$ cat config.mk
export PLATFORM = asap7
export DESIGN_NAME = mux2_serializer
export DESIGN_NICKNAME = d
export VERILOG_FILES = /design/src/rtl/mux2_serializer.sv
export SDC_FILE = /design/constraint.sdc
export NUM_CORES = 1
export LEC_CHECK = 0
export BUFFER_PORTS_ARGS = -buffer_cell BUFx2_ASAP7_75t_R
export CORE_MARGIN = 1
export CORE_UTILIZATION = 45
export CORNER = BC
export CTS_CLUSTER_SIZE = 28
export DETAILED_ROUTE_END_ITERATION = 6
export GPL_TIMING_DRIVEN = 0
export PLACE_DENSITY_LB_ADDON = 0.3
export SETUP_SLACK_MARGIN = 5.0
export SYNTH_ARGS = -nofsm -noshare
export SYNTH_HDL_FRONTEND = slang
export SYNTH_SLANG_ARGS = --single-unit
$ cat constraint.sdc
# times in ps, capacitances in fF
create_clock -name clk -period 220 [get_ports clk]
set_input_delay 44 -clock clk [delete_from_list [all_inputs] [get_ports clk]]
set_output_delay 44 -clock clk [all_outputs]
set_load 1 [all_outputs]
$ cat src/rtl/mux2_serializer.sv
// Parallel-to-serial frame generator feeding a 2:1 mux stage: ser_bit drives mux d1, ser_sel drives mux sel.
// Shifts a WIDTH-bit word out LSB-first, with an optional trailing parity bit and a one-cycle done pulse.
//
// state | meaning
// IDLE  | waiting for a word; in_ready high, serial outputs low
// DATA  | shifting data bits 0..WIDTH-1 onto ser_bit
// PAR   | driving the parity bit (only when PARITY_EN=1)
module mux2_serializer #(
  parameter int WIDTH      = 8,
  parameter int PARITY_EN  = 1,
  parameter int ODD_PARITY = 0
) (
  input  logic                       clk,
  input  logic                       rst,
  input  logic [WIDTH-1:0]           in_data,
  input  logic                       in_valid,
  output logic                       in_ready,
  output logic                       ser_bit,
  output logic                       ser_sel,
  output logic [$clog2(WIDTH+1)-1:0] bit_idx,
  output logic                       done
);

  localparam int IW = $clog2(WIDTH+1);
  localparam int CW = $clog2(WIDTH);

  localparam logic [1:0] S_IDLE = 2'd0;
  localparam logic [1:0] S_DATA = 2'd1;
  localparam logic [1:0] S_PAR  = 2'd2;

  logic [1:0]       state;
  logic [WIDTH-1:0] shreg;
  logic [CW-1:0]    cnt;
  logic             par_bit;

  assign in_ready = (state == S_IDLE) && !rst;

  always_ff @(posedge clk or posedge rst) begin
    if (rst) begin
      state   <= S_IDLE;
      shreg   <= '0;
      cnt     <= '0;
      par_bit <= 1'b0;
      ser_bit <= 1'b0;
      ser_sel <= 1'b0;
      bit_idx <= '0;
      done    <= 1'b0;
    end else begin
      done <= 1'b0;
      case (state)
        S_IDLE: begin
          if (in_valid && in_ready) begin
            // bit 0 goes out directly; shreg holds the bits still to come
            state   <= S_DATA;
            ser_bit <= in_data[0];
            ser_sel <= 1'b1;
            bit_idx <= '0;
            shreg   <= in_data >> 1;
            cnt     <= CW'(WIDTH-1);
            par_bit <= (^in_data) ^ (ODD_PARITY != 0);
          end
        end
        S_DATA: begin
          // cnt counts data bits remaining after the one currently on ser_bit
          if (cnt != '0) begin
            ser_bit <= shreg[0];
            shreg   <= shreg >> 1;
            cnt     <= cnt - CW'(1);
            bit_idx <= bit_idx + IW'(1);
          end else if (PARITY_EN != 0) begin
            state   <= S_PAR;
            ser_bit <= par_bit;
            bit_idx <= IW'(WIDTH);
          end else begin
            state   <= S_IDLE;
            ser_bit <= 1'b0;
            ser_sel <= 1'b0;
            bit_idx <= '0;
            done    <= 1'b1;
          end
        end
        S_PAR: begin
          state   <= S_IDLE;
          ser_bit <= 1'b0;
          ser_sel <= 1'b0;
          bit_idx <= '0;
          done    <= 1'b1;
        end
        default: begin
          state   <= S_IDLE;
          ser_bit <= 1'b0;
          ser_sel <= 1'b0;
          bit_idx <= '0;
        end
      endcase
    end
  end

endmodule

==> results of run 1 <==
power by group:
group	internal [uW]	switching [uW]
clock network	18.7	38.6
registers	225	56.5
logic	236	207
total	479	303
worst max-delay path, delay by kind of cell, from the launching register on:
kind / cells / cell delay, ps
flops: 1 / 60
simple gates: 2 / 31
buf+inv: 1 / 15
cells in the mapped netlist (3+ instances only):
cell type    count  area [um2]
AOI21x1          3      0.3499
AO221x1          7       1.021
OR3x1            3      0.2624
DFFASRHQNx1     20       7.582
OAI21x1          5      0.5832
INVx1           21      0.9185
XNOR2x2          6      0.9623
NAND2x1          3      0.2624
OA21x2           9      0.9185
BUFx6f           3      0.4374
AND3x1           9      0.7873
logic make-up (layout without fill, tap and decap cells):
kind of cell / after synthesis / after routing / share of synthesized area [%]
AOI/OAI and AO/OA: 29 / 29 / 20.24
xor gates and xnor gates: 8 / 8 / 7.580
buffers and inverters: 27 / 48 / 9.130
DFF: 20 / 20 / 44.79
other: 1 / 20 / 0.2584
and+or+nand+nor: 30 / 30 / 18.00
state kept, by name, summed over array words and instances (netlist names):
name and cells:
ser_sel 1, shreg 7, done 1, bit_idx 4
state 2, ser_bit 1, par_bit 1, cnt 3
cell type report:
| cell class | instances | area, um2 |
|---|---|---|
| fill | 208 | 15.67 |
| timing repair buffer | 18 | 1.312 |
| tie | 20 | 0.8748 |
| buffer | 4 | 0.5103 |
| inverter | 23 | 1.035 |
| multi-input combinational | 67 | 7.757 |
| sequential | 20 | 7.582 |
| clock buffer | 3 | 0.2187 |
| tap | 44 | 1.283 |
stage by stage:
step / cells / power (uW) / cell area, um2
after floorplan: 134 / 661.1 / 17.76
after global placement: 196 / 721.7 / 20.35
after detailed placement: 196 / 730.1 / 20.35
after CTS: 199 / 786.0 / 20.57
after global routing: 199 / 812.4 / 20.57
final: 199 / 782.0 / 20.57
metal layers:
| layer | wire (um) | global-route usage (%) |
|---|---|---|
| M7 | 0 | 0 |
| M6 | 0 | 0 |
| M5 | 13 | 2.556 |
| M4 | 29 | 1.561 |
| M3 | 144 | 11.56 |
| M2 | 109 | 13.23 |
cell usage in the layout, fill, tap and decap left out:
cell / n
NAND2x2: 2
OR3x1: 3
AO221x1: 7
AND5x2: 1
AND5x1: 1
OAI21x1: 5
XOR2x2: 2
NAND2x1: 3
OR3x2: 2
AOI22x1: 1
OA211x2: 1
AO21x1: 2
BUFx6f: 3
TIEHIx1: 20
OR2x2: 2
AND4x1: 1
INVx2: 2
OA21x2: 9
INVx1: 21
AOI21x1: 3
NOR2x1: 2
OR4x1: 2
AND3x1: 9
BUFx2: 22
AND2x2: 2
DFFASRHQNx1: 20
XNOR2x2: 6
AO32x1: 1
worst paths after layout:
| kind | cells past startpoint | slack, ps | endpoint | from |
|---|---|---|---|---|
| worst min-delay path | 3 | 32 | ser_bit | in_valid |
| min in group asynchronous | 2 | 44 | shreg[2] | rst |
| max in group asynchronous | 2 | 152 | shreg[4] | rst |
| worst max register to register | 5 | 41 | bit_idx[2] | cnt[0] |
| worst min register to register | 1 | 38 | shreg[0] | shreg[0] |
| worst max-delay path | 3 | 37 | in_ready | state[1] |
==> impl_metrics.yaml, run 1 <==
cts:
  cts_sinks: 20
  clockBufferDepth: 2
  clockRootBuffer: "BUFx2"
  ctsHoldBuffers: 0
  cts_resized: 0
  clk_latency_ps: 33
  htreeDepth: 1
  cts_inserted_buffers: 3
  postCtsSetupBuffers: 0
  cts_tree: "built"
  clkTransAtPathRegs_ps: 23
run:
  maxCapViolations: 0
critical_path:
  path_cells: "NAND2x2, NOR2x1, BUFx2"
  slowest_delay_ps: 60
  crit_type: "reg2out"
  critPathLaunchType: "register"
  critical-path-slowest-cell: "DFFASRHQNx1"
  crit_fanout: 5
  worstPathArrival_ps: 139
  crit_path_end_kind: "output pin"
  critical_path_required_ps: 176
routing:
  drt_iter0_drc: 50
  viasPerCell: 5.839
  routed_wl_um: 297
  antenna_left: 0
  vias: 1162
  drt_pass1_iterations: 4
  post-route-drc-count: 0
  wl_per_cell_um: 1.492
timing:
  fmax_mhz: 5450
  tns_ps: 0
  worst_pin_slew_ps: 138.3
  holdWs_ps: 31.87
  fin_crit_sh_pct: 83.41
  finClkSkew_ps: 2.422
  min_period_ps: 183.5
  setup_violations: 0
  slew_headroom_pct: 56.78
  hold_viol_final: 0
  worst_slack_ps: 36.51
  final-max-slew-violation-count: 0
  rsz0062_at_grt: "false"
final_layout:
  drive_above_1_share_pct: 34.84
  area_growth_pct: 21.54
  fin_util_pct: 56.76
  n_antenna_cell: 0
  final_nets: 168
place:
  gp_congestion: 0.4685
  port_buffers: 18
  dpl.hpwl_um: 237.6
  dp_slack_ps: 8.584
floorplan:
  num_rows: 22
  dieArea_um2: 66.15
  coreArea_um2: 36.25
  start_util_pct: 46.70
  die_w_um: 8.133
  die_h_um: 8.133
  ioPinCount: 19
synth:
  syn_avg_cell_area_um2: 0.1472
  synth-main-ff-cell: "DFFASRHQNx1"
  async_flop_share_pct: 100.0
  ys_seq_elements: 20
  synth_area_um2: 16.93
  synth_warnings: 1
  synth-seq-area-share_pct: 44.79
  yosysUniqueCellTypes: 28
  synthCells: 115
global_route:
  grt_pass1_vias: 1159
  grt_overflow: 0
  grt_pass1_wl_um: 507
  grt_util_all_layers_pct: 5.907
  grt_max_degree: 24
pwr:
  peakVddDrop_mv: 8.042
  power.density_nw_per_um2: 38010
  p_leak_uw: 0.009710
status:
  status: "finished clean"
min_path:
  hp-class: "in2reg"
No activity file was read; power rests on OpenSTA's default activity.
==> run 2, diff against run 1 <==
--- a/config.mk
+++ b/config.mk
@@ -5,6 +5,7 @@
 export SDC_FILE = /design/constraint.sdc
 export NUM_CORES = 1
 export LEC_CHECK = 0
+export ABC_AREA = 1
 export BUFFER_PORTS_ARGS = -buffer_cell BUFx2_ASAP7_75t_R
 export CORE_MARGIN = 1
 export CORE_UTILIZATION = 45
==> constraint.sdc (replaced) <==
# times in ps, capacitances in fF
create_clock -name clk -period 170 [get_ports clk]
set_input_delay 34 -clock clk [delete_from_list [all_inputs] [get_ports clk]]
set_output_delay 34 -clock clk [all_outputs]
set_load 1 [all_outputs]
==> run 2 against run 1 <==
Via count is 11% lower. Global-route usage shrank 0.79 points. Register-to-register slack got worse by 35 ps. Setup slack worse by 32 ps. Cell area increased by 3.7%. Sequential share of layout area down 1.3 points. Core utilization is 3.2 points higher. Final cell count is 2.0% higher. Highest routed layer unchanged.
==> impl_metrics.yaml, run 2 <==
cts:
  clk_latency_ps: 33
  htreeDepth: 1
  cts_inserted_buffers: 3
  cts_tree: "built"
  clkTransAtPathRegs_ps: 25
  clockRootBuffer: "BUFx2"
  cts_sinks: 20
  clockBufferDepth: 2
  ctsHoldBuffers: 0
routing:
  viasPerCell: 5.079
  wl_per_cell_um: 1.261
  post-route-drc-count: 0
  drt_pass1_iterations: 2
  wl_m4_um: 18
  m2_length_um: 100
  wl_m3_um: 131
  routed_wl_um: 256
  antenna_left: 0
  drt_iter0_drc: 27
  vias: 1031
final_layout:
  layout_commonest_cell: "BUFx2"
  largest_reg_flops: 7
  layout_common_cells: "BUFx2, DFFASRHQNx1, TIEHIx1"
  n_antenna_cell: 0
  largest-register: "shreg"
  fin_util_pct: 59.91
  multi_input_area_um2: 8.019
  reg_top3: "shreg: 7 flops, bit_idx: 4 flops, cnt: 3 flops"
  final_nets: 172
  regArea_um2: 7.582
  drive_above_1_share_pct: 42.77
  fillCellCount: 192
  area_growth_pct: 29.81
synth:
  netlist.area_leader.share_pct: 46.14
  synth_area_leader_cell: "DFFASRHQNx1"
  synth_area_leaders: "DFFASRHQNx1, XOR2x2, AO21x1"
  synthCells: 108
  async_flop_share_pct: 100.0
  synth_area_um2: 16.43
  yosys-top-cells-count: "DFFASRHQNx1, INVx1, AO21x1, XOR2x2"
  synth_most_common_cell: "DFFASRHQNx1"
  synth_warnings: 1
  yosysUniqueCellTypes: 23
  synth-main-ff-cell: "DFFASRHQNx1"
  ys_seq_elements: 20
  syn_avg_cell_area_um2: 0.1521
  synth-seq-area-share_pct: 46.14
pwr:
  total_power_uw: 1036
  power.density_nw_per_um2: 48580
  peakVddDrop_mv: 10.33
  p_leak_uw: 0.01105
critical_path:
  crit_fanout: 3
  crit_type: "reg2out"
  worstPathArrival_ps: 132
  critPathLaunchType: "register"
  r2r_end: "shreg[2]"
  crit-reg2reg-launch: "state[1]"
  regToRegSetupSlack_ps: 6
  crit_path_end_kind: "output pin"
  r2r_cells: 6
  critical_path_required_ps: 136
global_route:
  grt_pass1_wl_um: 440
  grt_max_degree: 23
  grt_overflow: 0
  grt_util_all_layers_pct: 5.120
  grt_pass1_vias: 1067
floorplan:
  num_rows: 22
  die_w_um: 8.042
  ioPinCount: 19
  die_h_um: 8.042
  coreArea_um2: 35.60
  dieArea_um2: 64.67
  start_util_pct: 46.15
timing:
  worst_pin_slew_ps: 40.80
  min_period_ps: 165.8
  final-max-slew-violation-count: 0
  fin_crit_sh_pct: 97.50
  rsz0062_at_grt: "true"
  holdWs_ps: 9.060
  worst_slack_ps: 4.250
  setup_violations: 0
  slew_headroom_pct: 87.25
  finClkSkew_ps: 1.551
  hold_viol_final: 0
  fmax_mhz: 6033
run:
  maxCapViolations: 0
place:
  dpl.hpwl_um: 195.4
  dp_slack_ps: -16.64
  gp_congestion: 0.4850
  port_buffers: 18
status:
  status: "finished clean"
min_path:
  hp-class: "in2async"
## run 2: cell count changes in the layout (fill, tap and decap cells not counted), sizes merged, moves of 5 or more
cell / delta
AND3: -7
AO221: -7
NAND2: +7
NOR2: +9
BUF: +9
INV: -8
OR3: -5
XOR2: +7
AO21: +9
XNOR2: -5
## run 2: cell type report
class | instances | area share (%)
Buffer | 2 | 1.094
Sequential cell | 20 | 35.54
Inverter | 15 | 3.418
Clock buffer | 3 | 1.025
Tie cell | 20 | 4.101
Tap cell | 44 | 6.015
Multi-Input combinational cell | 70 | 37.59
Timing Repair Buffer | 29 | 11.21
## run 2: worst max path at each step
stage	startpoint	to	depth (start not counted)	slack, ps
floorplan	state[1]	shreg[2]	6	0.3
global placement	rst	shreg[2]	7	-17
detailed placement	rst	shreg[4]	7	-17
CTS	state[0]	in_ready	3	3
global route	state[1]	in_ready	4	-2
finish	state[1]	in_ready	4	4
## run 2: kinds of logic after synthesis
kind of cell,synth area share (%)
other,0.2662
xor gates and xnor gates,9.760
and+or+nand+nor,18.63
DFF,46.14
AOI/OAI and AO/OA,19.34
buffers and inverters,5.856
## run 2: metrics by stage
stage	setup TNS (ps)	area, um2	std cells
after floorplan	0	17.26	127
after global placement	-85.81	19.86	189
after detailed placement	-83.83	19.86	189
after CTS	0	20.85	200
after global routing	-1.841	21.33	203
final	0	21.33	203
## run 2: routing by layer
layer / part of all wire (%) / vias to the layer above / global-route usage, %
M1: - / 426 / -
M2: 39 / 565 / 10.93
M3: 51 / 33 / 10.36
M4: 7.0 / 7 / 1.951
M5: 2.3 / 0 / 1.851
M6: 0 / 0 / 0
M7: 0 / - / 0
## run 2: timing repair
item	CTS	global route
pin swaps	4	3
setup buffers	8	2
setup endpoints to repair	8	7
hold endpoints to repair	0	0
resized for setup	1	4
cloned	0	1
## run 2: worst max-delay path, stage by stage (launching register included)
cell and delay (ps):
DFFASRHQNx1 48, BUFx6f 17, NAND2x2 11, NOR2x2 9
BUFx3 14
## run 2: power breakdown
group	total (uW)	switching, uW	internal, uW
Clock	75.4	51.2	24.2
Sequential	360	75.9	284
Combinational	601	282	319
==> run 3, diff against run 2 <==
--- a/config.mk
+++ b/config.mk
@@ -6,13 +6,14 @@
 export NUM_CORES = 1
 export LEC_CHECK = 0
 export ABC_AREA = 1
+export ABC_CLOCK_PERIOD_IN_PS = 170
 export BUFFER_PORTS_ARGS = -buffer_cell BUFx2_ASAP7_75t_R
-export CORE_MARGIN = 1
+export CORE_MARGIN = 2
 export CORE_UTILIZATION = 45
 export CORNER = BC
 export CTS_CLUSTER_SIZE = 28
 export DETAILED_ROUTE_END_ITERATION = 6
-export GPL_TIMING_DRIVEN = 0
+export GPL_TIMING_DRIVEN = 1
 export PLACE_DENSITY_LB_ADDON = 0.3
 export SETUP_SLACK_MARGIN = 5.0
 export SYNTH_ARGS = -nofsm -noshare
==> run 3 against run 2 <==
Fmax rose by 0.21%. Core utilization increased by 2.9 points. Critical path depth rose by 1. Combinational power about the same. Final cell count stayed put. Sequential cell count unchanged. Die area grew 56%. Global-route usage is 1.5 points lower. Critical path type is now reg2reg. Highest routed layer unchanged.
==> impl_metrics.yaml, run 3 (synthesized netlist as in run 2, its figures left out) <==
status:
  status: "finished clean"
global_route:
  grt_pass1_vias: 995
  grt_max_degree: 21
  grt_pass1_wl_um: 478
  grt_overflow: 0
  grt_util_all_layers_pct: 3.660
routing:
  drt_pass1_iterations: 2
  wl_per_cell_um: 1.419
  antenna_left: 0
  post-route-drc-count: 0
  drt_iter0_drc: 23
  viasPerCell: 5.236
  vias: 1063
  routed_wl_um: 288
final_layout:
  final_nets: 174
  reg_top3: "shreg: 7 flops, bit_idx: 4 flops, cnt: 3 flops"
  n_antenna_cell: 0
  layout_commonest_cell: "BUFx2"
  fin_util_pct: 62.81
  fillCellCount: 181
  largest-register: "shreg"
  layout_common_cells: "BUFx2, DFFASRHQNx1, TIEHIx1"
  regArea_um2: 7.582
  instances_no_fill: 203
  largest_reg_flops: 7
  area_growth_pct: 28.75
  multi_input_area_um2: 7.932
  final_area_um2: 21.16
  drive_above_1_share_pct: 40.99
critical_path:
  critPathLaunchType: "register"
  critical_path_required_ps: 194
  worstPathArrival_ps: 189
  crit_path_end_kind: "register"
  cp.depth: 5
  crit_fanout: 7
  crit_end: "shreg[5]"
  slowest_delay_ps: 52
  critical-path-slowest-cell: "DFFASRHQNx1"
  crit_type: "reg2reg"
  r2r_end: "shreg[5]"
  critPathBufInv: 1
  path_cells: "BUFx3, AND4x2, NOR2x2, NAND2x1, OA21x2"
  crit-reg2reg-launch: "state[1]"
  crit_path_start: "state[1]"
  regToRegSetupSlack_ps: 5
  critPathTopFamily: "simple AND/OR/NAND/NOR gates"
  r2r_cells: 5
floorplan:
  die_w_um: 10.04
  dieArea_um2: 100.8
  num_rows: 21
  die_h_um: 10.04
  coreArea_um2: 33.68
  ioPinCount: 19
  start_util_pct: 48.79
min_path:
  hp-class: "in2reg"
  holdPathStages: 2
cts:
  cts_sinks: 20
  cts_inserted_buffers: 3
  clkTransAtPathRegs_ps: 24
  cts_tree: "built"
  clockBufferDepth: 2
  clk_latency_ps: 34
  ctsHoldBuffers: 0
  clockRootBuffer: "BUFx2"
  htreeDepth: 1
timing:
  holdWs_ps: 13.74
  fmax_mhz: 6046
  setup_violations: 0
  tns_ps: 0
  rsz0062_at_grt: "true"
  final-max-slew-violation-count: 0
  finClkSkew_ps: 2.905
  fin_crit_sh_pct: 97.30
  hold_viol_final: 0
  slew_headroom_pct: 86.07
  worst_pin_slew_ps: 44.57
  min_period_ps: 165.4
place:
  dpl.hpwl_um: 233.6
  port_buffers: 18
  gp_congestion: 0.4978
  dp.cells: 192
  dpl_cell_area_um2: 20.18
pwr:
  peakVddDrop_mv: 11.17
  pwr-share-comb_pct: 58.9
  switching_share_pct: 39.29
  switchingPower_uw: 403.1
  power.density_nw_per_um2: 48500
  pwr-share-seq_pct: 33.8
  p_int_uw: 622.9
  clockPowerShare_pct: 7.3
  p_leak_uw: 0.01063
run:
  maxCapViolations: 0
-- run 3: power by group through the flow --
stage               Sequential, uW  Clock [uW]  Combinational [uW]
floorplan                      355           0                 463
global placement               355           0                 540
detailed placement             356           0                 550
CTS                            347        76.6                 585
global route                   351        81.5                 632
finish                         347        75.0                 604
-- run 3: what timing repair did --
action | 4_1_cts | 5_1_grt
pin swaps | 2 | 3
cloned | 1 | 0
setup buffers | 4 | 3
setup endpoints to repair | 2 | 10
resized for setup | 2 | 0
-- run 3: worst min-delay path by stage --
| stage | from | endpoint | slack (ps) |
|---|---|---|---|
| detailed placement | cnt[1] | cnt[1] | 45 |
| floorplan | rst | bit_idx[0] | 31 |
| global route | in_data[7] | shreg[6] | 12 |
| global placement | cnt[1] | cnt[1] | 43 |
| finish | in_data[7] | shreg[6] | 14 |
| CTS | in_data[7] | shreg[6] | 14 |
-- run 3: area by class of cell --
| class | count | share of cell area, % |
|---|---|---|
| clock buffer | 3 | 1.034 |
| multi-input combinational | 71 | 37.49 |
| inverter | 15 | 3.446 |
| tap | 42 | 5.789 |
| timing repair buffer | 32 | 12.27 |
| tie | 20 | 4.135 |
| sequential | 20 | 35.84 |
-- run 3: metrics by stage --
stage,setup slack [ps],total power [uW]
2_1_floorplan,0.2649,817.5
4_1_cts,4.835,1008
3_3_place_gp,9.605,894.9
6_report,4.597,1026
5_1_grt,0.3677,1064
3_5_place_dp,7.944,905.6
-- run 3: metal layers --
layer | routed length (um) | GRT usage [%]
M3 | 140 | 6.774
M7 | 0 | 0
M5 | 6 | 1.041
M4 | 25 | 1.822
M6 | 0 | 0
M2 | 116 | 8.268
